Note: the PDK is modified. The flow below ran on ASAP7 with modified .lib files, in which the cells' delays, pin capacitances and power were randomly rescaled. The results are therefore not those of the original ASAP7. The other PDK files (.lef, .gds, wire RC) are unchanged.

--- src/rtl/envelope_vca.sv ---
`default_nettype none
// ============================================================================
// Module   : envelope_vca
// Purpose  : Amplitude stage placed after the ADSR envelope generator. It
//            multiplies a signed oscillator sample stream by an unsigned 8-bit
//            envelope level. To avoid audible clicks, a new gain is taken up
//            only when the sample crosses zero. If no crossing happens within
//            ZC_TIMEOUT accepted samples, the update is forced anyway.
//            The datapath is a two-stage valid/ready pipeline that drives the
//            voice mixer.
// Ports    : clk          - system clock (posedge)
//            rst_b        - asynchronous active-low reset
//            sample_in    - signed oscillator sample (SAMPLE_W bits)
//            sample_valid - sample_in valid
//            sample_ready - stage can accept sample_in this cycle
//            env_value    - unsigned envelope level (8 bits)
//            env_busy     - envelope active
//            sample_out   - signed scaled sample (SAMPLE_W bits)
//            out_valid    - sample_out valid
//            out_ready    - downstream accepts sample_out
//            active       - voice still producing/holding sound
// Revision : 1.0 - initial release
// ============================================================================
module envelope_vca #(
  parameter int SAMPLE_W   = 16,
  parameter int ZC_TIMEOUT = 64
) (
  input  logic                clk,
  input  logic                rst_b,
  input  logic [SAMPLE_W-1:0] sample_in,
  input  logic                sample_valid,
  output logic                sample_ready,
  input  logic [7:0]          env_value,
  input  logic                env_busy,
  output logic [SAMPLE_W-1:0] sample_out,
  output logic                out_valid,
  input  logic                out_ready,
  output logic                active
);

  localparam int                CNT_W    = (ZC_TIMEOUT > 1) ? $clog2(ZC_TIMEOUT) : 1;
  localparam logic [CNT_W-1:0]  CNT_LAST = CNT_W'(ZC_TIMEOUT - 1);

  typedef enum logic [1:0] {
    ST_MUTED    = 2'd0,
    ST_TRACKING = 2'd1,
    ST_FADING   = 2'd2
  } state_t;

  state_t              state_q, state_d;
  logic [7:0]          gain_q, gain_d;
  logic [SAMPLE_W-1:0] prev_q;
  logic [CNT_W-1:0]    zc_cnt_q;

  logic                s1_v_q;
  logic [SAMPLE_W-1:0] s1_sample_q;
  logic [7:0]          s1_gain_q;
  logic                s2_v_q;
  logic [SAMPLE_W-1:0] s2_out_q;

  logic                s2_load;
  logic                s1_load;
  logic                accept;
  logic                zc;
  logic                timeout;
  logic                upd;
  logic [7:0]          target;
  logic [7:0]          gain_used;

  logic signed [SAMPLE_W+8:0] prod;
  logic [SAMPLE_W-1:0]        prod_sh;
  logic                       unused_prod_bits;

  // Each stage loads when it is empty or when the stage after it loads.
  // This gives full throughput without bubbles.
  assign s2_load      = !s2_v_q || out_ready;
  assign s1_load      = !s1_v_q || s2_load;
  assign sample_ready = rst_b && (!s1_v_q || !s2_v_q || out_ready);
  assign accept       = sample_valid && sample_ready;

  // A sample counts as a zero crossing when it is exactly zero or its sign
  // differs from the previous accepted sample.
  assign zc      = (sample_in == '0) || (sample_in[SAMPLE_W-1] != prev_q[SAMPLE_W-1]);
  assign timeout = (zc_cnt_q == CNT_LAST);
  assign upd     = accept && (zc || timeout);

  assign target    = env_busy ? env_value : 8'd0;
  // The sample that triggers an update already uses the new gain.
  assign gain_used = upd ? target : gain_q;

  // Gain state machine. Once the envelope has released, FADING keeps the old
  // gain until the next update event, which writes zero.
  always_comb begin
    state_d = state_q;
    gain_d  = gain_q;
    if (upd) begin
      gain_d = target;
    end
    case (state_q)
      ST_MUTED: begin
        if (env_busy) state_d = ST_TRACKING;
      end
      ST_TRACKING: begin
        if (!env_busy) state_d = ST_FADING;
      end
      ST_FADING: begin
        if (env_busy)  state_d = ST_TRACKING;
        else if (upd)  state_d = ST_MUTED;
      end
      default: state_d = ST_MUTED;
    endcase
  end

  always_ff @(posedge clk or negedge rst_b) begin
    if (!rst_b) begin
      state_q <= ST_MUTED;
      gain_q  <= 8'd0;
    end else begin
      state_q <= state_d;
      gain_q  <= gain_d;
    end
  end

  always_ff @(posedge clk or negedge rst_b) begin
    if (!rst_b) begin
      prev_q   <= '0;
      zc_cnt_q <= '0;
    end else if (accept) begin
      prev_q   <= sample_in;
      zc_cnt_q <= (zc || timeout) ? '0 : zc_cnt_q + CNT_W'(1);
    end
  end

  // Both operands are widened to the full product width, so the multiply is
  // signed with no truncation. The gain is treated as unsigned by a zero MSB.
  assign prod = $signed({{9{s1_sample_q[SAMPLE_W-1]}}, s1_sample_q}) *
                $signed({{SAMPLE_W{1'b0}}, 1'b0, s1_gain_q});
  // An arithmetic shift right by 8 is a floor divide by 256. Because
  // gain <= 255, the result always fits in SAMPLE_W bits.
  assign prod_sh          = prod[SAMPLE_W+7:8];
  assign unused_prod_bits = ^{prod[SAMPLE_W+8], prod[7:0]};

  always_ff @(posedge clk or negedge rst_b) begin
    if (!rst_b) begin
      s1_v_q      <= 1'b0;
      s1_sample_q <= '0;
      s1_gain_q   <= 8'd0;
      s2_v_q      <= 1'b0;
      s2_out_q    <= '0;
    end else begin
      if (s1_load) begin
        s1_v_q <= accept;
        if (accept) begin
          s1_sample_q <= sample_in;
          s1_gain_q   <= gain_used;
        end
      end
      if (s2_load) begin
        s2_v_q <= s1_v_q;
        if (s1_v_q) s2_out_q <= prod_sh;
      end
    end
  end

  assign sample_out = s2_out_q;
  assign out_valid  = s2_v_q;
  // Gated by reset so the voice reports idle immediately, even if env_busy is high.
  assign active     = rst_b && (env_busy || (gain_q != 8'd0) || s1_v_q || s2_v_q);

endmodule
`default_nettype wire

--- config.mk ---
export PLATFORM = asap7
export DESIGN_NAME = envelope_vca
export DESIGN_NICKNAME = d
export VERILOG_FILES = /design/src/rtl/envelope_vca.sv
export SDC_FILE = /design/constraint.sdc
export NUM_CORES = 1
export LEC_CHECK = 0
export BC_NLDM_LIB_FILES = /design/modified/asap7sc7p5t_AO_RVT_FF_nldm_211120.lib /design/modified/asap7sc7p5t_INVBUF_RVT_FF_nldm_220122.lib /design/modified/asap7sc7p5t_OA_RVT_FF_nldm_211120.lib /design/modified/asap7sc7p5t_SIMPLE_RVT_FF_nldm_211120.lib /design/modified/asap7sc7p5t_SEQ_RVT_FF_nldm_220123.lib
export BUFFER_PORTS_ARGS = -buffer_cell BUFx4_ASAP7_75t_R
export CORE_MARGIN = 1
export CORE_UTILIZATION = 62
export CORNER = BC
export DETAILED_ROUTE_END_ITERATION = 8
export PLACE_DENSITY = 0.85
export RECOVER_POWER = 25
export SLEW_MARGIN = 0
export SYNTH_ARGS = -nofsm -noshare
export SYNTH_HDL_FRONTEND = slang
export SYNTH_SLANG_ARGS = --single-unit
--- constraint.sdc ---
# times in ps, capacitances in fF
create_clock -name clk -period 1280 [get_ports clk]
set_clock_uncertainty 10 [all_clocks]
set_input_delay 128 -clock clk [delete_from_list [all_inputs] [get_ports clk]]
set_output_delay 128 -clock clk [all_outputs]
set_load 3 [all_outputs]
--- asap7_excerpts/config.mk ---
# From asap7/config.mk (excerpt)
# A value set with ?= is a default, which the design's own settings replace.
export DONT_USE_CELLS          = *x1p*_ASAP7* *xp*_ASAP7*
export DONT_USE_CELLS          += SDF* ICG*
export MIN_ROUTING_LAYER       ?= M2
export MIN_CLK_ROUTING_LAYER   ?= M4
export MAX_ROUTING_LAYER       ?= M7
--- asap7_excerpts/tech.lef ---
# From asap7/lef/asap7_tech_1x_201209.lef (excerpt)
LAYER M2
  TYPE ROUTING ;
  DIRECTION HORIZONTAL ;
  WIDTH 0.018 ;
  PITCH 0.045 0.036 ;
END M2
LAYER M3
  TYPE ROUTING ;
  DIRECTION VERTICAL ;
  PITCH 0.036 ;
  WIDTH 0.018 ;
END M3
LAYER M4
  TYPE ROUTING ;
  DIRECTION HORIZONTAL ;
  PITCH 0.048 ;
  WIDTH 0.024 ;
END M4
LAYER M5
  TYPE ROUTING ;
  DIRECTION VERTICAL ;
  PITCH 0.048 ;
  WIDTH 0.024 ;
END M5
LAYER M6
  TYPE ROUTING ;
  DIRECTION HORIZONTAL ;
  PITCH 0.064 ;
  WIDTH 0.032 ;
END M6
LAYER M7
  TYPE ROUTING ;
  DIRECTION VERTICAL ;
  PITCH 0.064 ;
  WIDTH 0.032 ;
  TYPE ROUTING ;
  DIRECTION VERTICAL ;
END M7
# From asap7/lef/asap7sc7p5t_28_R_1x_220121a.lef (excerpt)
SITE asap7sc7p5t
  CLASS CORE ;
  SIZE 0.054 BY 0.270 ;
END asap7sc7p5t
--- asap7_excerpts/setRC.tcl ---
# From asap7/setRC.tcl (excerpt)
# Resistance in kohm and capacitance in fF, per um of wire. Final timing uses extracted values instead.
set_layer_rc -layer M2 -resistance 4.62311E-02 -capacitance 1.84542E-01
set_layer_rc -layer M3 -resistance 3.63251E-02 -capacitance 1.53955E-01
set_layer_rc -layer M4 -resistance 2.03083E-02 -capacitance 1.89434E-01
set_layer_rc -layer M5 -resistance 1.93005E-02 -capacitance 1.71593E-01
set_layer_rc -layer M6 -resistance 1.18619E-02 -capacitance 1.76146E-01
set_layer_rc -layer M7 -resistance 1.25311E-02 -capacitance 1.47030E-01
set_wire_rc -signal -resistance 3.23151E-02 -capacitance 1.73323E-01
set_wire_rc -clock -resistance 5.13971E-02 -capacitance 1.44549E-01
--- asap7_excerpts/modified/cells.lib ---
/* modified .lib (not the original values) */
/* An excerpt, not the whole library; the values are the modified ones that the flow read. Cells:
   for some kinds of gate, the type with the most instances after synthesis of run 1. Some cells of
   the worst setup path after synthesis of run 1 are included. Delay tables are given for some arcs
   of that path, cut to the rows and columns near its slews and loads. Of an arc's conditions, only
   those that set its delay on the path are kept. The other tables are samples, cut to their first
   index points. All files have the units and conditions of the first. Other cells, attributes and
   tables are omitted. */
/* /design/modified/asap7sc7p5t_AO_RVT_FF_nldm_211120.lib (modified) */
library (asap7sc7p5t_AO_RVT_FF_nldm_211120) {
  delay_model : table_lookup;
  capacitive_load_unit (1,ff);
  leakage_power_unit : "1pW";
  time_unit : "1ps";
  voltage_unit : "1V";
  nom_voltage : 0.77;
  lu_table_template (delay_template_7x7_x1) {
    variable_1 : input_net_transition;
    variable_2 : total_output_net_capacitance;
  }
  cell (AO21x1_ASAP7_75t_R) {
    area : 0.08748;
    leakage_power () {
      value : 203.397;
    }
    pin (Y) {
      direction : output;
      function : "(A1 * A2) + (B)";
      timing () {
        related_pin : "A2";
        timing_sense : positive_unate;
        timing_type : combinational;
        cell_rise (delay_template_7x7_x1) {
          index_1 ("5, 10");
          index_2 ("0.72, 1.44, 2.88");
          values ( \
            "9.04506, 10.7025, 13.6713", \
            "10.0543, 11.7094, 14.6812" \
          );
        }
      }
    }
    pin (A1) {
      direction : input;
      capacitance : 0.626208;
      rise_capacitance : 0.626208;
      fall_capacitance : 0.617713;
    }
    pin (A2) {
      direction : input;
      capacitance : 0.640515;
      rise_capacitance : 0.640515;
      fall_capacitance : 0.640341;
    }
    pin (B) {
      direction : input;
      capacitance : 0.640808;
      rise_capacitance : 0.633086;
      fall_capacitance : 0.640808;
    }
  }
}
/* /design/modified/asap7sc7p5t_INVBUF_RVT_FF_nldm_220122.lib (modified) */
library (asap7sc7p5t_INVBUF_RVT_FF_nldm_211120) {
  lu_table_template (delay_template_7x7_x1) {
    variable_1 : input_net_transition;
    variable_2 : total_output_net_capacitance;
  }
  cell (BUFx2_ASAP7_75t_R) {
    area : 0.0729;
    leakage_power () {
      value : 154.822;
    }
    pin (Y) {
      direction : output;
      function : "A";
      timing () {
        related_pin : "A";
        timing_sense : positive_unate;
        timing_type : combinational;
        cell_fall (delay_template_7x7_x1) {
          index_1 ("5, 10, 20, 40, 80");
          index_2 ("1.44, 2.88, 5.76, 11.52");
          values ( \
            "11.2519, 13.1086, 16.3136, 22.1449", \
            "12.6277, 14.4859, 17.6663, 23.4958", \
            "15.2532, 17.1187, 20.3014, 26.0954", \
            "19.247, 21.2212, 24.5124, 30.3825", \
            "24.8086, 26.937, 30.3189, 36.3516" \
          );
        }
      }
    }
    pin (A) {
      direction : input;
      capacitance : 0.594353;
      rise_capacitance : 0.594353;
      fall_capacitance : 0.594007;
    }
  }
  cell (INVx1_ASAP7_75t_R) {
    area : 0.04374;
    leakage_power () {
      value : 51.8598;
    }
    pin (Y) {
      direction : output;
      function : "!A";
      timing () {
        related_pin : "A";
        timing_sense : negative_unate;
        timing_type : combinational;
        cell_rise (delay_template_7x7_x1) {
          index_1 ("40, 80");
          index_2 ("1.44, 2.88");
          values ( \
            "14.463, 20.1543", \
            "19.5428, 27.1293" \
          );
        }
      }
    }
    pin (A) {
      direction : input;
      capacitance : 0.779436;
      rise_capacitance : 0.779393;
      fall_capacitance : 0.779436;
    }
  }
}
/* /design/modified/asap7sc7p5t_OA_RVT_FF_nldm_211120.lib (modified) */
library (asap7sc7p5t_OA_RVT_FF_nldm_211120) {
  lu_table_template (delay_template_7x7_x1) {
    variable_1 : input_net_transition;
    variable_2 : total_output_net_capacitance;
  }
  cell (OA211x2_ASAP7_75t_R) {
    area : 0.11664;
    pin (Y) {
      direction : output;
      function : "(A1 * B * C) + (A2 * B * C)";
      timing () {
        related_pin : "B";
        timing_sense : positive_unate;
        timing_type : combinational;
        when : "(A1 * A2 * C)";
        cell_fall (delay_template_7x7_x1) {
          index_1 ("5, 10");
          index_2 ("1.44, 2.88, 5.76");
          values ( \
            "19.1782, 21.3374, 24.7672", \
            "20.3659, 22.5226, 25.9603" \
          );
        }
      }
    }
    pin (A1) {
      direction : input;
      capacitance : 0.465403;
      rise_capacitance : 0.46151;
      fall_capacitance : 0.465403;
    }
    pin (A2) {
      direction : input;
      capacitance : 0.49056;
      rise_capacitance : 0.490258;
      fall_capacitance : 0.49056;
    }
    pin (B) {
      direction : input;
      capacitance : 0.375835;
      rise_capacitance : 0.375835;
      fall_capacitance : 0.37005;
    }
    pin (C) {
      direction : input;
      capacitance : 0.384644;
      rise_capacitance : 0.384644;
      fall_capacitance : 0.377662;
    }
  }
  cell (OA21x2_ASAP7_75t_R) {
    area : 0.10206;
    leakage_power () {
      value : 223.763;
    }
    pin (Y) {
      direction : output;
      function : "(A1 * B) + (A2 * B)";
    }
    pin (A1) {
      direction : input;
      capacitance : 0.531787;
      rise_capacitance : 0.524703;
      fall_capacitance : 0.531787;
    }
    pin (A2) {
      direction : input;
      capacitance : 0.557701;
      rise_capacitance : 0.557701;
      fall_capacitance : 0.557642;
    }
    pin (B) {
      direction : input;
      capacitance : 0.547236;
      rise_capacitance : 0.547236;
      fall_capacitance : 0.541157;
    }
  }
}
/* /design/modified/asap7sc7p5t_SIMPLE_RVT_FF_nldm_211120.lib (modified) */
library (asap7sc7p5t_SIMPLE_RVT_FF_nldm_250407) {
  lu_table_template (delay_template_7x7) {
    variable_1 : input_net_transition;
    variable_2 : total_output_net_capacitance;
  }
  power_lut_template (power_template_7x7) {
    variable_1 : input_transition_time;
    variable_2 : total_output_net_capacitance;
  }
  cell (AND2x2_ASAP7_75t_R) {
    area : 0.08748;
    pin (Y) {
      direction : output;
      function : "(A * B)";
      timing () {
        related_pin : "A";
        timing_sense : positive_unate;
        timing_type : combinational;
        cell_rise (delay_template_7x7) {
          index_1 ("5, 10, 20");
          index_2 ("1.44, 2.88");
          values ( \
            "14.3666, 16.8266", \
            "15.3255, 17.7832", \
            "17.0369, 19.5076" \
          );
        }
      }
    }
    pin (A) {
      direction : input;
      capacitance : 0.593803;
      rise_capacitance : 0.593803;
      fall_capacitance : 0.581948;
    }
    pin (B) {
      direction : input;
      capacitance : 0.605862;
      rise_capacitance : 0.604946;
      fall_capacitance : 0.605862;
    }
  }
  cell (AND3x1_ASAP7_75t_R) {
    area : 0.08748;
    cell_leakage_power : 80.6029;
    leakage_power () {
      value : 80.6029;
    }
    pin (Y) {
      direction : output;
      function : "(A * B * C)";
    }
    pin (A) {
      direction : input;
      capacitance : 0.685988;
      rise_capacitance : 0.685043;
      fall_capacitance : 0.685988;
    }
    pin (B) {
      direction : input;
      capacitance : 0.643069;
      rise_capacitance : 0.643069;
      fall_capacitance : 0.63134;
    }
    pin (C) {
      direction : input;
      capacitance : 0.677688;
      rise_capacitance : 0.677688;
      fall_capacitance : 0.665152;
    }
  }
  cell (FAx1_ASAP7_75t_R) {
    area : 0.20412;
    cell_leakage_power : 362.121;
    leakage_power () {
      value : 362.121;
    }
    pin (CON) {
      direction : output;
      function : "(!A * !B) + (!A * !CI) + (!B * !CI)";
      timing () {
        related_pin : "A";
        timing_sense : negative_unate;
        timing_type : combinational;
        when : "(B * !CI)";
        cell_rise (delay_template_7x7) {
          index_1 ("40, 80, 160, 320");
          index_2 ("1.44, 2.88, 5.76");
          values ( \
            "31.9718, 41.7849, 60.2042", \
            "39.703, 51.2336, 71.5784", \
            "50.9912, 65.0594, 89.3665", \
            "67.7242, 85.4062, 115.697" \
          );
        }
      }
      internal_power () {
        related_pin : "CI";
        rise_power (power_template_7x7) {
          index_1 ("5, 10, 20");
          index_2 ("0.72, 1.44");
          values ( \
            "0.535606, 0.539295", \
            "0.527724, 0.533509", \
            "0.515322, 0.523759" \
          );
        }
      }
    }
    pin (SN) {
      direction : output;
      function : "(A * B * !CI) + (A * !B * CI) + (!A * B * CI) + (!A * !B * !CI)";
    }
    pin (A) {
      direction : input;
      capacitance : 1.98198;
      rise_capacitance : 1.98198;
      fall_capacitance : 1.98016;
    }
    pin (B) {
      direction : input;
      capacitance : 2.17472;
      rise_capacitance : 2.17155;
      fall_capacitance : 2.17472;
    }
    pin (CI) {
      direction : input;
      capacitance : 1.60175;
      rise_capacitance : 1.59957;
      fall_capacitance : 1.60175;
    }
  }
  cell (NAND2x1_ASAP7_75t_R) {
    area : 0.08748;
    cell_leakage_power : 113.185;
    leakage_power () {
      value : 113.185;
    }
    pin (Y) {
      direction : output;
      function : "(!A) + (!B)";
      timing () {
        related_pin : "A";
        timing_sense : negative_unate;
        timing_type : combinational;
        cell_rise (delay_template_7x7) {
          index_1 ("5, 10");
          index_2 ("0.72, 1.44, 2.88");
          values ( \
            "6.97945, 8.78148, 12.2844", \
            "8.45458, 10.2674, 13.7941" \
          );
        }
      }
    }
    pin (A) {
      direction : input;
      capacitance : 1.18688;
      rise_capacitance : 1.18688;
      fall_capacitance : 1.14984;
    }
    pin (B) {
      direction : input;
      capacitance : 1.1886;
      rise_capacitance : 1.18683;
      fall_capacitance : 1.1886;
    }
  }
  cell (NOR2x1_ASAP7_75t_R) {
    area : 0.08748;
    cell_leakage_power : 119.27;
    leakage_power () {
      value : 119.27;
    }
    pin (Y) {
      direction : output;
      function : "(!A * !B)";
      timing () {
        related_pin : "A";
        timing_sense : negative_unate;
        timing_type : combinational;
        cell_rise (delay_template_7x7) {
          index_1 ("5, 10");
          index_2 ("0.72, 1.44");
          values ( \
            "8.9924, 11.496", \
            "10.6076, 13.1912" \
          );
        }
      }
      internal_power () {
        related_pin : "B";
        rise_power (power_template_7x7) {
          index_1 ("5, 10");
          index_2 ("0.72, 1.44");
          values ( \
            "0.466222, 0.476996", \
            "0.454242, 0.463178" \
          );
        }
      }
    }
    pin (A) {
      direction : input;
      capacitance : 1.08944;
      rise_capacitance : 1.05275;
      fall_capacitance : 1.08944;
    }
    pin (B) {
      direction : input;
      capacitance : 1.10419;
      rise_capacitance : 1.10419;
      fall_capacitance : 1.10223;
    }
  }
  cell (OR2x2_ASAP7_75t_R) {
    area : 0.08748;
    cell_leakage_power : 195.442;
    leakage_power () {
      value : 195.442;
    }
    pin (Y) {
      direction : output;
      function : "(A) + (B)";
      timing () {
        related_pin : "B";
        timing_sense : positive_unate;
        timing_type : combinational;
        cell_fall (delay_template_7x7) {
          index_1 ("5, 10");
          index_2 ("1.44, 2.88");
          values ( \
            "12.331, 14.1909", \
            "13.4639, 15.3271" \
          );
        }
      }
    }
    pin (A) {
      direction : input;
      capacitance : 0.516707;
      rise_capacitance : 0.50536;
      fall_capacitance : 0.516707;
    }
    pin (B) {
      direction : input;
      capacitance : 0.514838;
      rise_capacitance : 0.514838;
      fall_capacitance : 0.514324;
    }
  }
  cell (TIEHIx1_ASAP7_75t_R) {
    area : 0.04374;
    cell_leakage_power : 1.25403;
    leakage_power () {
      value : 1.25403;
    }
    pin (H) {
      direction : output;
      function : "1";
    }
  }
  cell (XNOR2x2_ASAP7_75t_R) {
    area : 0.16038;
    cell_leakage_power : 219.198;
    leakage_power () {
      value : 219.198;
    }
    pin (Y) {
      direction : output;
      function : "(A * B) + (!A * !B)";
      timing () {
        related_pin : "B";
        timing_sense : negative_unate;
        timing_type : combinational;
        when : "!A";
        cell_fall (delay_template_7x7) {
          index_1 ("5, 10");
          index_2 ("1.44, 2.88");
          values ( \
            "17.9288, 19.8229", \
            "18.8049, 20.6953" \
          );
        }
      }
    }
    pin (A) {
      direction : input;
      capacitance : 1.01731;
      rise_capacitance : 1.01128;
      fall_capacitance : 1.01731;
    }
    pin (B) {
      direction : input;
      capacitance : 0.95348;
      rise_capacitance : 0.95348;
      fall_capacitance : 0.863124;
    }
  }
}
/* /design/modified/asap7sc7p5t_SEQ_RVT_FF_nldm_220123.lib (modified) */
library (asap7sc7p5t_SEQ_RVT_FF_nldm_220123) {
  lu_table_template (delay_template_7x7) {
    variable_1 : input_net_transition;
    variable_2 : total_output_net_capacitance;
  }
  power_lut_template (passive_power_template_7x1) {
    variable_1 : input_transition_time;
  }
  cell (DFFASRHQNx1_ASAP7_75t_R) {
    area : 0.37908;
    leakage_power () {
      value : 360.368;
    }
    pin (QN) {
      direction : output;
      function : "IQN";
      timing () {
        related_pin : "CLK";
        timing_sense : non_unate;
        timing_type : rising_edge;
        cell_fall (delay_template_7x7) {
          index_1 ("5, 10");
          index_2 ("1.44, 2.88, 5.76");
          values ( \
            "45.2936, 52.3674, 63.1567", \
            "47.0152, 54.0898, 64.8759" \
          );
        }
      }
    }
    pin (CLK) {
      direction : input;
      capacitance : 0.548436;
      rise_capacitance : 0.548436;
      fall_capacitance : 0.548224;
      internal_power () {
        when : "(!D * !RESETN * !SETN * !QN)";
        rise_power (passive_power_template_7x1) {
          index_1 ("5, 10");
          values ( \
            "0.418125, 0.412075" \
          );
        }
      }
    }
    pin (D) {
      direction : input;
      capacitance : 0.679538;
      rise_capacitance : 0.679538;
      fall_capacitance : 0.676357;
    }
    pin (RESETN) {
      direction : input;
      capacitance : 0.875171;
      rise_capacitance : 0.875171;
      fall_capacitance : 0.87233;
    }
    pin (SETN) {
      direction : input;
      capacitance : 1.26926;
      rise_capacitance : 1.2667;
      fall_capacitance : 1.26926;
    }
    ff (IQN,IQNN) {
      clear : "!SETN";
      clocked_on : "CLK";
      next_state : "!D";
      preset : "!RESETN";
    }
  }
}
The following results are with the modified .lib, not the original.
## Use of the excerpt's cells after synthesis of run 1

Cells by type:

| cell type | number | total area (sq um) |
|---|---|---|
| INVx1 | 178 | 7.786 |
| NOR2x1 | 134 | 11.722 |
| FAx1 | 88 | 17.963 |
| DFFASRHQNx1 | 56 | 21.228 |
| OR2x2 | 45 | 3.937 |
| XNOR2x2 | 44 | 7.057 |
| BUFx2 | 43 | 3.135 |
| NAND2x1 | 40 | 3.499 |
| OA21x2 | 36 | 3.674 |
| AO21x1 | 36 | 3.149 |
| AND3x1 | 20 | 1.750 |
| AND2x2 | 10 | 0.875 |
| OA211x2 | 5 | 0.583 |
| TIEHIx1 | 1 | 0.044 |
| types not in the excerpt (23) | 109 | 13.734 |
| total | 845 | 100.135 |

## Slew, load and delay along the worst setup path after synthesis of run 1

OpenSTA, ideal clock, no wires.

| start of the path | value |
|---|---|
| path type | register to register |
| launch clock arrival | 0.0 ps |

Arcs:

| cell type | timing arc | edge in and out | slew at the input (ps) | output load (fF) | cell delay (ps) |
|---|---|---|---|---|---|
| DFFASRHQNx1 | CLK to QN | rise to fall | 0.0 | 2.54 | 49.0 |
| BUFx2 | A to Y | fall to fall | 28.0 | 9.27 | 25.5 |
| XNOR2x2 | B to Y | fall to rise | 21.9 | 2.06 | 18.8 |
| XNOR2x2 | B to Y | rise to fall | 8.0 | 0.51 | 17.2 |
| OR2x2 | B to Y | fall to fall | 4.6 | 0.59 | 11.2 |
| BUFx2 | A to Y | fall to fall | 4.6 | 2.76 | 12.9 |
| FAx1 | A to SN | fall to fall | 8.5 | 6.07 | 116.0 |
| FAx1 | A to CON | fall to rise | 106.4 | 2.06 | 48.7 |
| FAx1 | CON to SN | rise to fall | 66.1 | 0.78 | 20.2 |
| INVx1 | A to Y | fall to rise | 47.7 | 2.17 | 18.5 |
| FAx1 | B to SN | rise to fall | 22.8 | 3.23 | 77.1 |
| XOR2x2 | A to Y | fall to rise | 63.1 | 1.15 | 24.9 |
| AND2x2 | A to Y | rise to rise | 6.9 | 1.97 | 15.6 |
| INVx1 | A to Y | rise to fall | 9.8 | 1.62 | 7.8 |
| OR2x2 | B to Y | fall to fall | 9.7 | 1.12 | 13.0 |
| OR3x1 | A to Y | fall to fall | 5.5 | 0.54 | 13.3 |
| OA21x2 | B to Y | fall to fall | 5.8 | 0.37 | 8.4 |
| OA211x2 | B to Y | fall to fall | 4.1 | 1.60 | 19.2 |
| XNOR2x1 | B to Y | fall to rise | 8.7 | 0.64 | 6.0 |
| AO21x1 | A2 to Y | rise to rise | 7.8 | 0.68 | 9.5 |

| at the end point | value |
|---|---|
| arrival | 532.9 ps |
| data required time | 1253.6 ps |
| path slack | 720.8 ps |

The following results are with the modified .lib, not the original.
==> summary.md, run 1 <==
| Metric | Value |
|---|---|
| Outcome | `complete, no violations` |
| Data required time of the worst path | `1299 ps` |
| Post-cts hold buffer count | `0` |
| DR WL/cell | `1.48 µm` |
| Number of warnings issued by yosys | `1` |
| Worst Path Arrival | `662 ps` |
| Synthesis-stage register bit count | `56` |
| Mean Syn Cell Area | `0.119 µm²` |
| First-iteration detailed-routing DRC count | `187` |
| Routed WL | `1480 µm` |
| Die X | `14.7 µm` |
| Async SR Flop Fraction | `1.00` |
| Root Driver | `BUFx4` |
| TritonCTS buffer count | `5` |
| Vias in the first global route | `6002` |
| DRC viols | `0` |
| TritonRoute pass-1 iters | `4` |
| Gr ovfl total | `0` |
| Sequential share of the synthesized area | `0.212` |
| Class of the worst hold path | `register to register` |
| Fin. Hold Viols | `0` |
| Slowest-stage cell, CP | `FAx1` |
| Max_cap viols | `0` |
| Unrepaired setup endpoints after global routing | `no` |
| Share of post-route cells with drive strength above 1 | `0.269` |
| Post-synthesis cell area | `100 µm²` |
| Ys flop type | `DFFASRHQNx1` |
| Postcts setup bufs | `0` |
| Global Route Usage Sum | `0.0903` |
| I/O Buffers | `47` |
| Final Util | `0.685` |
| Post-CTS sizing | `0` |
| Clock sink total | `56` |
| CP cell instances | `MAJx2, OR2x2, FAx1, FAx1, INVx1, FAx1, XOR2x2, AND2x2, INVx1, OR2x2, OR3x1, OA21x2, OA211x2, XNOR2x1, AO21x1` |
| P&R area growth vs syn | `7.30%` |
| Largest net degree at the start of global routing | `60` |
| Die Y | `14.7 µm` |
| Non-Filler Instances | `1000` |
| ANT cells | `0` |
| First-pass GRT wire length | `2630 µm` |
| Die area | `216 µm²` |
| Critical-path maximum fanout | `20` |
| Ports | `48` |
| Max incr delay on CP | `119 ps` |
| Slew @ Worst Pin | `200 ps` |
| Post-detail-place hpwl | `1250 µm` |
| Highest clock rate | `1.56 GHz` |
| Max-slew violations | `0` |
| CTS Buffer Depth | `2` |
| WS Path Type | `register to register` |
| Period utilization | `0.502` |
| Min Tclk post-route | `643 ps` |
| Total core area | `157 µm²` |
| GPL Wtd Cong | `0.581` |
| Worst skew pair latency | `40 ps` |
| Nets@finish | `1024` |
| Count of final setup violators | `0` |
| Vias per cell | `6.25` |
| Clock slew at reported path FFs | `23 ps` |
| Critical path endpoint category | `register` |
| Crit start category | `register` |
| DP Cell Count | `992` |
| WHS | `38.7 ps` |
| Most common cell on crit path | `FAx1` |
| Synth Instances | `845` |
| Max-slew headroom | `0.376` |
| Vias | `6252` |
| Initial core utilization | `0.638` |
| H-tree depth | `2` |
| CTS tree | `done` |
| Setup TNS | `0 ps` |
| Distinct cell type count after synthesis | `37` |
| Post-route ant nets | `0` |
| Rows | `46` |
synthesized netlist by cell type, types with 2 or more instances:
cell type,n,share of area
OR2x2,45,0.039
AOI21x1,2,0.0023
AND4x1,4,0.0041
AND3x1,20,0.017
OR4x1,13,0.013
FAx1,88,0.18
OR5x1,2,0.0023
XOR2x2,19,0.030
DFFASRHQNx1,56,0.21
INVx1,178,0.078
AND2x2,10,0.0087
XNOR2x1,5,0.0087
AO21x1,36,0.031
MAJx2,24,0.031
OA21x2,36,0.037
XNOR2x2,44,0.070
BUFx2,43,0.031
OAI21x1,7,0.0082
NOR2x1,134,0.12
NAND2x1,40,0.035
BUFx3,2,0.0017
OR3x1,18,0.016
OA211x2,5,0.0058
worst paths after layout:
| kind | startpoint | endpoint | slack, ps | cells past startpoint |
|---|---|---|---|---|
| max | s1_gain_q[4] | sample_out[14] | 637 | 15 |
| min | s1_v_q | out_valid | 39 | 1 |
| max reg2reg | s1_gain_q[4] | sample_out[14] | 637 | 15 |
| min reg2reg | s1_v_q | out_valid | 39 | 1 |
| max in group asynchronous | rst_b | s1_sample_q[4] | 1116 | 1 |
| min in group asynchronous | rst_b | sample_out[14] | 97 | 1 |
cells by family after synthesis:
kind of cell               Yosys count  share of synthesized area
DFF                                 56                      0.212
adders and majority gates          112                      0.211
buffers and inverters              225                      0.113
AOI/OAI and AO/OA                   91                     0.0925
xor gates and xnor gates            68                      0.110
other                                1                   0.000437
and+or+nand+nor                    292                      0.261
critical path: cells and delay by family (launching register included):
family | cells | cell delay [ps]
xor gates and xnor gates | 2 | 34
buffers and inverters | 2 | 28
adders and majority gates | 4 | 345
and+or+nand+nor | 4 | 57
DFF | 1 | 118
AOI/OAI and AO/OA | 3 | 38
through the flow:
step	setup slack, ps	cell area, µm²
after global routing	611	107
after global placement	646	106
after detailed placement	639	106
final	637	107
after floorplan	721	103
after CTS	637	107
registers in the layout, summed over array words and instances (netlist names):
signal and count:
gain_q 8, out_valid 1, s1_gain_q 8, s1_sample_q 16, s1_v_q 1, sample_out 16
zc_cnt_q 6
area by class of cell:
class,count,area (µm²)
clock buffer,5,0.510
clock inverter,3,0.510
fill,824,49.5
inverter,178,7.79
multi-input combinational,563,67.5
sequential,56,21.2
tap,92,2.68
tie,56,2.45
timing repair buffer,47,4.77
per-layer routing:
layer | vias to the layer above | GRT usage | wire length [µm]
M3 | 344 | 0.177 | 742
M2 | 3483 | 0.227 | 556
M1 | 2410 | - | -
M7 | - | 0 | 0
M5 | 0 | 0.0122 | 15
M4 | 15 | 0.0251 | 169
M6 | 0 | 0 | 0
cell usage in the layout, fill, tap and decap left out, types with 2 or more instances in the layout:
cell type	n
MAJx2	24
AND3x1	20
XNOR2x2	44
OR4x1	13
AND4x1	4
OA211x2	5
AND2x2	10
INVx1	178
OR2x2	45
FAx1	88
OAI21x1	7
XNOR2x1	5
OR3x1	18
TIEHIx1	56
XOR2x2	19
NAND2x1	40
BUFx4	51
DFFASRHQNx1	56
OA21x2	36
AO21x1	36
OR5x1	2
NOR2x1	134
AOI21x1	2
Power of run 1 is left out: the tool's default activity adds up to more than one toggle a clock period on the data nets, which glitch-free logic cannot reach.
==> inputs of run 2 (changes only) <==
--- a/config.mk
+++ b/config.mk
@@ -5,6 +5,7 @@
 export SDC_FILE = /design/constraint.sdc
 export NUM_CORES = 1
 export LEC_CHECK = 0
+export ABC_AREA = 1
 export BC_NLDM_LIB_FILES = /design/modified/asap7sc7p5t_AO_RVT_FF_nldm_211120.lib /design/modified/asap7sc7p5t_INVBUF_RVT_FF_nldm_220122.lib /design/modified/asap7sc7p5t_OA_RVT_FF_nldm_211120.lib /design/modified/asap7sc7p5t_SIMPLE_RVT_FF_nldm_211120.lib /design/modified/asap7sc7p5t_SEQ_RVT_FF_nldm_220123.lib
 export BUFFER_PORTS_ARGS = -buffer_cell BUFx4_ASAP7_75t_R
 export CORE_MARGIN = 1
==> constraint.sdc (replaced) <==
# times in ps, capacitances in fF
create_clock -name clk -period 600 [get_ports clk]
set_clock_uncertainty 10 [all_clocks]
set_input_delay 60 -clock clk [delete_from_list [all_inputs] [get_ports clk]]
set_output_delay 60 -clock clk [all_outputs]
set_load 3 [all_outputs]
The following results are with the modified .lib, not the original.
==> run 2 against run 1 <==
Sequential share of layout area is 0.35 points lower. Die area is 0.76% higher. Final area is 1.8% higher. Highest routed layer unchanged. First-iteration DRC count is 14% higher. Synthesized area is 0.89% higher. Non-clock buffer count is 8 higher. Worst hold slack worse by 21 ps. Sequential cell count stayed put. Utilization is 0.95 points higher.
==> summary.md, run 2 <==
| Metric | Value |
|---|---|
| Period utilization | `0.948 (+0.446)` |
| Gr ovfl total | `0 (unchanged)` |
| Clock slew at reported path FFs | `22 ps (about the same)` |
| Final Instance Area | `109 µm² (+1.8%)` |
| Most common cell after layout, fill and taps aside | `INVx1` |
| Synth top cells by count | `INVx1 (218), NOR2x1 (165), FAx1 (88), AO21x1 (80), DFFASRHQNx1 (56)` |
| TritonCTS buffer count | `5 (unchanged)` |
| Critical-path maximum fanout | `8 (-60%)` |
| Post-synthesis cell area | `101 µm² (+0.89%)` |
| Die Y | `14.8 µm (+0.38%)` |
| GPL Wtd Cong | `0.599 (+3.2%)` |
| Data required time of the worst path | `615 ps (-685 ps)` |
| CTS tree | `done` |
| Die area | `218 µm² (+0.76%)` |
| Fin. Hold Viols | `0 (unchanged)` |
| Largest net degree at the start of global routing | `58 (-3.3%)` |
| Clock sink total | `56 (unchanged)` |
| Root Driver | `BUFx4` |
| DRC viols | `0 (unchanged)` |
| Critical path endpoint category | `register` |
| Min Tclk post-route | `569 ps (-74.2 ps)` |
| Class of the worst hold path | `input port to register` |
| Synth Instances | `887 (+5.0%)` |
| Ports | `48 (unchanged)` |
| Share of post-route cells with drive strength above 1 | `0.194 (-0.0743)` |
| Vias in the first global route | `6422 (+7.0%)` |
| Share of Yosys cell area claimed by the top area cell type | `0.210 (-0.00187)` |
| Slew @ Worst Pin | `196 ps (-3.20 ps)` |
| Sequential share of the synthesized area | `0.210 (-0.00187)` |
| VDD IR max | `4.92 mV` |
| Dpl ws | `30.9 ps (-608 ps)` |
| Post-CTS sizing | `0 (unchanged)` |
| First-pass GRT wire length | `2810 µm (+6.6%)` |
| CTS Buffer Depth | `2 (unchanged)` |
| Mean Syn Cell Area | `0.114 µm² (-3.9%)` |
| Postcts setup bufs | `0 (unchanged)` |
| P&R area growth vs syn | `8.28%` |
| Most frequent cells in the layout | `INVx1 (218), NOR2x1 (165), FAx1 (88), AO21x1 (80)` |
| Global Route Usage Sum | `0.0969 (+0.00665)` |
| Worst Path Arrival | `583 ps (-79 ps)` |
| ANT cells | `0 (unchanged)` |
| I/O Buffers | `47 (unchanged)` |
| Rows | `46 (unchanged)` |
| Worst Setup Slack, final | `31.2 ps (-606 ps)` |
| Max-slew violations | `0 (unchanged)` |
| Vias per cell | `6.16 (-1.5%)` |
| DR WL/cell | `1.52 µm (+2.4%)` |
| Yosys top cell by area | `DFFASRHQNx1` |
| WS Path Type | `register to register` |
| Total core area | `158 µm² (+0.43%)` |
| Ys flop type | `DFFASRHQNx1` |
| Outcome | `complete, no violations` |
| Worst skew pair latency | `40 ps (about the same)` |
| Vias | `6493 (+3.9%)` |
| Hold Path Cell Cnt | `2 (+1)` |
| Final Util | `0.694 (+0.00948)` |
| Crit start category | `register` |
| Post-cts hold buffer count | `0 (unchanged)` |
| Post-detail-place hpwl | `1370 µm (+9.9%)` |
| Setup TNS | `0 ps (unchanged)` |
| Pwr/cell area | `16800 mW/mm²` |
| Routed WL | `1600 µm (+7.9%)` |
| R2R cell count | `17 (+2)` |
| Async SR Flop Fraction | `1.00 (unchanged)` |
| Distinct cell type count after synthesis | `31 (-16%)` |
| Max_cap viols | `0 (unchanged)` |
| Power consumption | `0.00184 W` |
| Max-slew headroom | `0.386 (+0.0100)` |
| Highest clock rate | `1.76 GHz (+13%)` |
| Number of warnings issued by yosys | `1 (unchanged)` |
| Nets@finish | `1078 (+5.3%)` |
| Initial core utilization | `0.641 (+0.00293)` |
| Post-DP Area | `108 µm² (+1.8%)` |
| First-iteration detailed-routing DRC count | `214 (+14%)` |
| Ranking of synthesized cells by area | `DFFASRHQNx1 (21%), FAx1 (18%), NOR2x1 (14%), INVx1 (9.4%), XOR2x2 (7.8%)` |
| Die X | `14.8 µm (+0.38%)` |
| H-tree depth | `2 (unchanged)` |
| Synthesis-stage register bit count | `56 (unchanged)` |
| Unrepaired setup endpoints after global routing | `no` |
| LEAKAGE | `133 nW` |
| Post-route ant nets | `0 (unchanged)` |
| Top-count cell post-synth | `INVx1` |
| Count of final setup violators | `0 (unchanged)` |
| TritonRoute pass-1 iters | `4 (unchanged)` |
-- run 2: cell count changes in the layout (fill, tap and decap cells not counted), moves of 7 or more --
cell     change
AO21x1      +44
INVx1       +40
OR2x2       -37
NOR2x1      +31
XNOR2x2     -31
XOR2x2      +30
OA21x2      -23
MAJx2       -20
OR3x1       -18
AND2x2      +16
NAND2x1     +13
AND3x1       -9
AOI21x1      +8
BUFx3        +7
-- run 2: path summary, 6_finish.rpt --
check / slack, ps / from / endpoint
setup / recovery: 31 / s1_sample_q[15] / sample_out[14]
hold / removal: 17 / sample_in[8] / s1_sample_q[8]
setup reg to reg: 31 / s1_sample_q[15] / sample_out[14]
hold reg to reg: 37 / sample_out[2] / sample_out[2]
max in group asynchronous: 509 / rst_b / sample_out[5]
min in group asynchronous: 31 / rst_b / zc_cnt_q[4]
-- run 2: power by group --
group	switching [W]	total [W]	internal (W)
registers	0.0000448	0.000263	0.000218
logic	0.000749	0.00149	0.000738
clock network	0.0000509	0.0000877	0.0000368
total	0.000845	0.00184	0.000993
-- run 2: area by class of cell --
type	instances	area [µm²]
Clock buffer	7	1.02
Clock inverter	1	0.0875
Fill cell	824	48.2
Inverter	224	9.89
Multi-Input combinational cell	563	66.5
Sequential cell	56	21.2
Tap cell	92	2.68
Tie cell	56	2.45
Timing Repair Buffer	55	5.53
-- run 2: worst max-delay path: stages, from the launching register on --
cell         delay, ps
DFFASRHQNx1         80
INVx2               26
AND3x1              22
AO21x1              10
AND2x2              14
AO21x1              22
INVx1               15
FAx1                70
FAx1                77
INVx1               17
FAx1                83
NOR2x1              33
AO21x1              15
AO32x1              16
AO21x1              11
AO21x1              12
XNOR2x2             13
OAI21x1              6
-- run 2: stage by stage --
stage | cells | hold slack (ps)
2_1_floorplan | 942 | 31.1
3_3_place_gp | 1046 | 36.9
3_5_place_dp | 1046 | 36.9
6_report | 1054 | 17.4
4_1_cts | 1054 | 17.1
5_1_grt | 1054 | 16.2
-- run 2: logic make-up after synthesis --
| logic type | synth area share |
|---|---|
| xor gates and xnor gates | 0.109 |
| adders and majority gates | 0.183 |
| and+or+nand+nor | 0.243 |
| other | 0.000433 |
| DFF | 0.210 |
| AOI/OAI and AO/OA | 0.124 |
| buffers and inverters | 0.131 |
-- run 2: metal layers --
metal	up-vias	routed length, µm	track usage
M6	0	0	0
M5	0	18	0.0138
M3	385	831	0.207
M4	22	195	0.0249
M1	2486	-	-
M2	3600	555	0.225
M7	-	0	0
Note: power is estimated with default switching activity, not from simulation.
==> inputs of run 3 (changes only) <==
--- a/config.mk
+++ b/config.mk
@@ -9,10 +9,10 @@
 export BC_NLDM_LIB_FILES = /design/modified/asap7sc7p5t_AO_RVT_FF_nldm_211120.lib /design/modified/asap7sc7p5t_INVBUF_RVT_FF_nldm_220122.lib /design/modified/asap7sc7p5t_OA_RVT_FF_nldm_211120.lib /design/modified/asap7sc7p5t_SIMPLE_RVT_FF_nldm_211120.lib /design/modified/asap7sc7p5t_SEQ_RVT_FF_nldm_220123.lib
 export BUFFER_PORTS_ARGS = -buffer_cell BUFx4_ASAP7_75t_R
 export CORE_MARGIN = 1
-export CORE_UTILIZATION = 62
+export CORE_UTILIZATION = 50
 export CORNER = BC
 export DETAILED_ROUTE_END_ITERATION = 8
-export PLACE_DENSITY = 0.85
+export PLACE_DENSITY = 0.72
 export RECOVER_POWER = 25
 export SLEW_MARGIN = 0
 export SYNTH_ARGS = -nofsm -noshare
The following results are with the modified .lib, not the original.
==> run 3 against run 2 <==
Count of clock-buffer cells in the layout down 1. First-iteration DRC count down 8.4%. Largest power group unchanged. Utilization shrank 14 points.
==> summary.md, run 3 (synthesized netlist as in run 2, its figures left out) <==
| Metric | Value |
|---|---|
| Outcome | `complete, no violations` |
| Worst Setup Slack, final | `26.4 ps (-4.83 ps)` |
| H-tree depth | `2 (unchanged)` |
| R2R cell count | `17 (unchanged)` |
| Setup TNS | `0 ps (unchanged)` |
| Critical path startpoint | `s1_sample_q[15]` |
| Max_cap viols | `0 (unchanged)` |
| Initial core utilization | `0.509 (-0.132)` |
| Ports | `48 (unchanged)` |
| Worst skew pair latency | `40 ps (about the same)` |
| Max-slew headroom | `0.327 (-0.0596)` |
| Post-route ant nets | `0 (unchanged)` |
| WHS | `19.0 ps (+1.61 ps)` |
| Max-slew violations | `0 (unchanged)` |
| I/O Buffers | `47 (unchanged)` |
| Nets@finish | `1079 (+0.093%)` |
| Die area | `263 µm² (+21%)` |
| Routed WL | `1590 µm (-0.94%)` |
| CTS tree | `done` |
| ANT cells | `0 (unchanged)` |
| VDD IR max | `4.51 mV (-8.2%)` |
| Critical-path maximum fanout | `8 (unchanged)` |
| Post-cts hold buffer count | `0 (unchanged)` |
| Fin. Hold Viols | `0 (unchanged)` |
| Period utilization | `0.956 (+0.00806)` |
| Share of post-route cells with drive strength above 1 | `0.195 (+0.000837)` |
| Power consumption | `0.00182 W (-1.2%)` |
| P&R area growth vs syn | `8.31% (about the same)` |
| Data required time of the worst path | `613 ps (about the same)` |
| Rows | `52 (+13%)` |
| Slew @ Worst Pin | `215 ps (+19.1 ps)` |
| GPL Wtd Cong | `0.587 (-2.1%)` |
| Global Route Usage Sum | `0.0783 (-0.0186)` |
| Postcts setup bufs | `0 (unchanged)` |
| CTS Buffer Depth | `2 (unchanged)` |
| DR WL/cell | `1.49 µm (-2.1%)` |
| Area of the multi-input gates | `66.5 µm² (unchanged)` |
| Fillers | `1110 (+35%)` |
| TritonRoute pass-1 iters | `3 (-1)` |
| Sequential Area | `21.2 µm² (unchanged)` |
| Vias in the first global route | `6209 (-3.3%)` |
| Crit start category | `register` |
| Post-detail-place hpwl | `1370 µm (about the same)` |
| Count of final setup violators | `0 (unchanged)` |
| First-iteration detailed-routing DRC count | `196 (-8.4%)` |
| Launch point of the worst reg-to-reg path | `s1_sample_q[15]` |
| Clock slew at reported path FFs | `21 ps (about the same)` |
| Total core area | `199 µm² (+26%)` |
| Pwr/cell area | `16600 mW/mm² (-1.2%)` |
| First-pass GRT wire length | `2780 µm (-1.0%)` |
| Dpl ws | `29.8 ps (-1.06 ps)` |
| Gr ovfl total | `0 (unchanged)` |
| Vias | `6363 (-2.0%)` |
| Post-CTS sizing | `0 (unchanged)` |
| TritonCTS buffer count | `5 (unchanged)` |
| Root Driver | `BUFx4` |
| Die X | `16.2 µm (+9.8%)` |
| Worst Path Arrival | `587 ps (+4 ps)` |
| CP Capture Point | `sample_out[14]` |
| Post-DP Area | `109 µm² (+0.35%)` |
| LEAKAGE | `132 nW (-0.56%)` |
| Vias per cell | `5.96 (-3.2%)` |
| Reg2Reg Setup Slack | `26 ps (-5 ps)` |
| Die Y | `16.2 µm (+9.8%)` |
| WS Path Type | `register to register` |
| Most common cell after layout, fill and taps aside | `INVx1` |
| DRC viols | `0 (unchanged)` |
| Unrepaired setup endpoints after global routing | `no` |
| Largest net degree at the start of global routing | `58 (unchanged)` |
| Critical path endpoint category | `register` |
| Final Instance Area | `109 µm² (about the same)` |
| Most frequent cells in the layout | `INVx1 (218), NOR2x1 (165), FAx1 (88), AO21x1 (80)` |
| Worst r2r dst | `sample_out[14]` |
| Clock sink total | `56 (unchanged)` |
| Min Tclk post-route | `574 ps (+4.83 ps)` |
| Class of the worst hold path | `input port to register` |
| Highest clock rate | `1.74 GHz (-0.84%)` |
==> run 3: changes by cell type in the layout (fill, tap and decap cells not counted) <==
| cell | before | now |
|---|---|---|
| BUFx6f | 1 | 0 |
| INVx5 | 0 | 1 |
| INVx3 | 0 | 1 |
| BUFx3 | 7 | 9 |
| INVx4 | 1 | 0 |
| BUFx24 | 1 | 0 |
==> run 3: power breakdown <==
part | leakage [nW] | internal [W] | switching, W | total, W
clock network | 0.962 | 0.0000206 | 0.0000499 | 0.0000705
logic | 120 | 0.000737 | 0.000747 | 0.00148
registers | 11.9 | 0.000218 | 0.0000426 | 0.000261
==> run 3: how the worst min path moves through the flow <==
stage / to / start / cells after the start
4_1_cts: sample_out[12] / rst_b / 1
3_5_place_dp: zc_cnt_q[1] / zc_cnt_q[1] / 2
6_report: s1_sample_q[0] / sample_in[0] / 2
5_1_grt: s1_sample_q[0] / sample_in[0] / 2
3_3_place_gp: zc_cnt_q[1] / zc_cnt_q[1] / 2
2_1_floorplan: gain_q[0] / rst_b / 0
==> run 3: through the flow <==
stage / utilization / instances
2_1_floorplan: - / 942
3_3_place_gp: 0.547 / 1059
3_5_place_dp: 0.547 / 1059
4_1_cts: 0.551 / 1067
5_1_grt: 0.551 / 1067
6_report: 0.551 / 1067
==> run 3: layout make-up <==
| cell class | instances | area share |
|---|---|---|
| clock buffer | 6 | 0.00533 |
| clock inverter | 2 | 0.00160 |
| tie | 56 | 0.0224 |
| timing repair buffer | 56 | 0.0508 |
| multi-input combinational | 563 | 0.608 |
| inverter | 224 | 0.0903 |
| sequential | 56 | 0.194 |
| tap | 104 | 0.0277 |
==> run 3: per-layer routing <==
layer | GRT usage | wire (µm) | up-vias
M1 | - | - | 2490
M2 | 0.189 | 625 | 3583
M3 | 0.160 | 791 | 276
M4 | 0.0224 | 154 | 14
M5 | 0.00884 | 13 | 0
M6 | 0 | 0 | 0
M7 | 0 | 0 | -
==> run 3: critical path: stages, from the launching register on <==
cell and delay [ps]:
DFFASRHQNx1 80, INVx2 26, AND3x1 22, AO21x1 10, AND2x2 14, AO21x1 21
INVx1 15, FAx1 71, FAx1 78, INVx1 17, FAx1 82, NOR2x1 34
AO21x1 15, AO32x1 16, AO21x1 11, AO21x1 11, XNOR2x2 13, OAI21x1 6
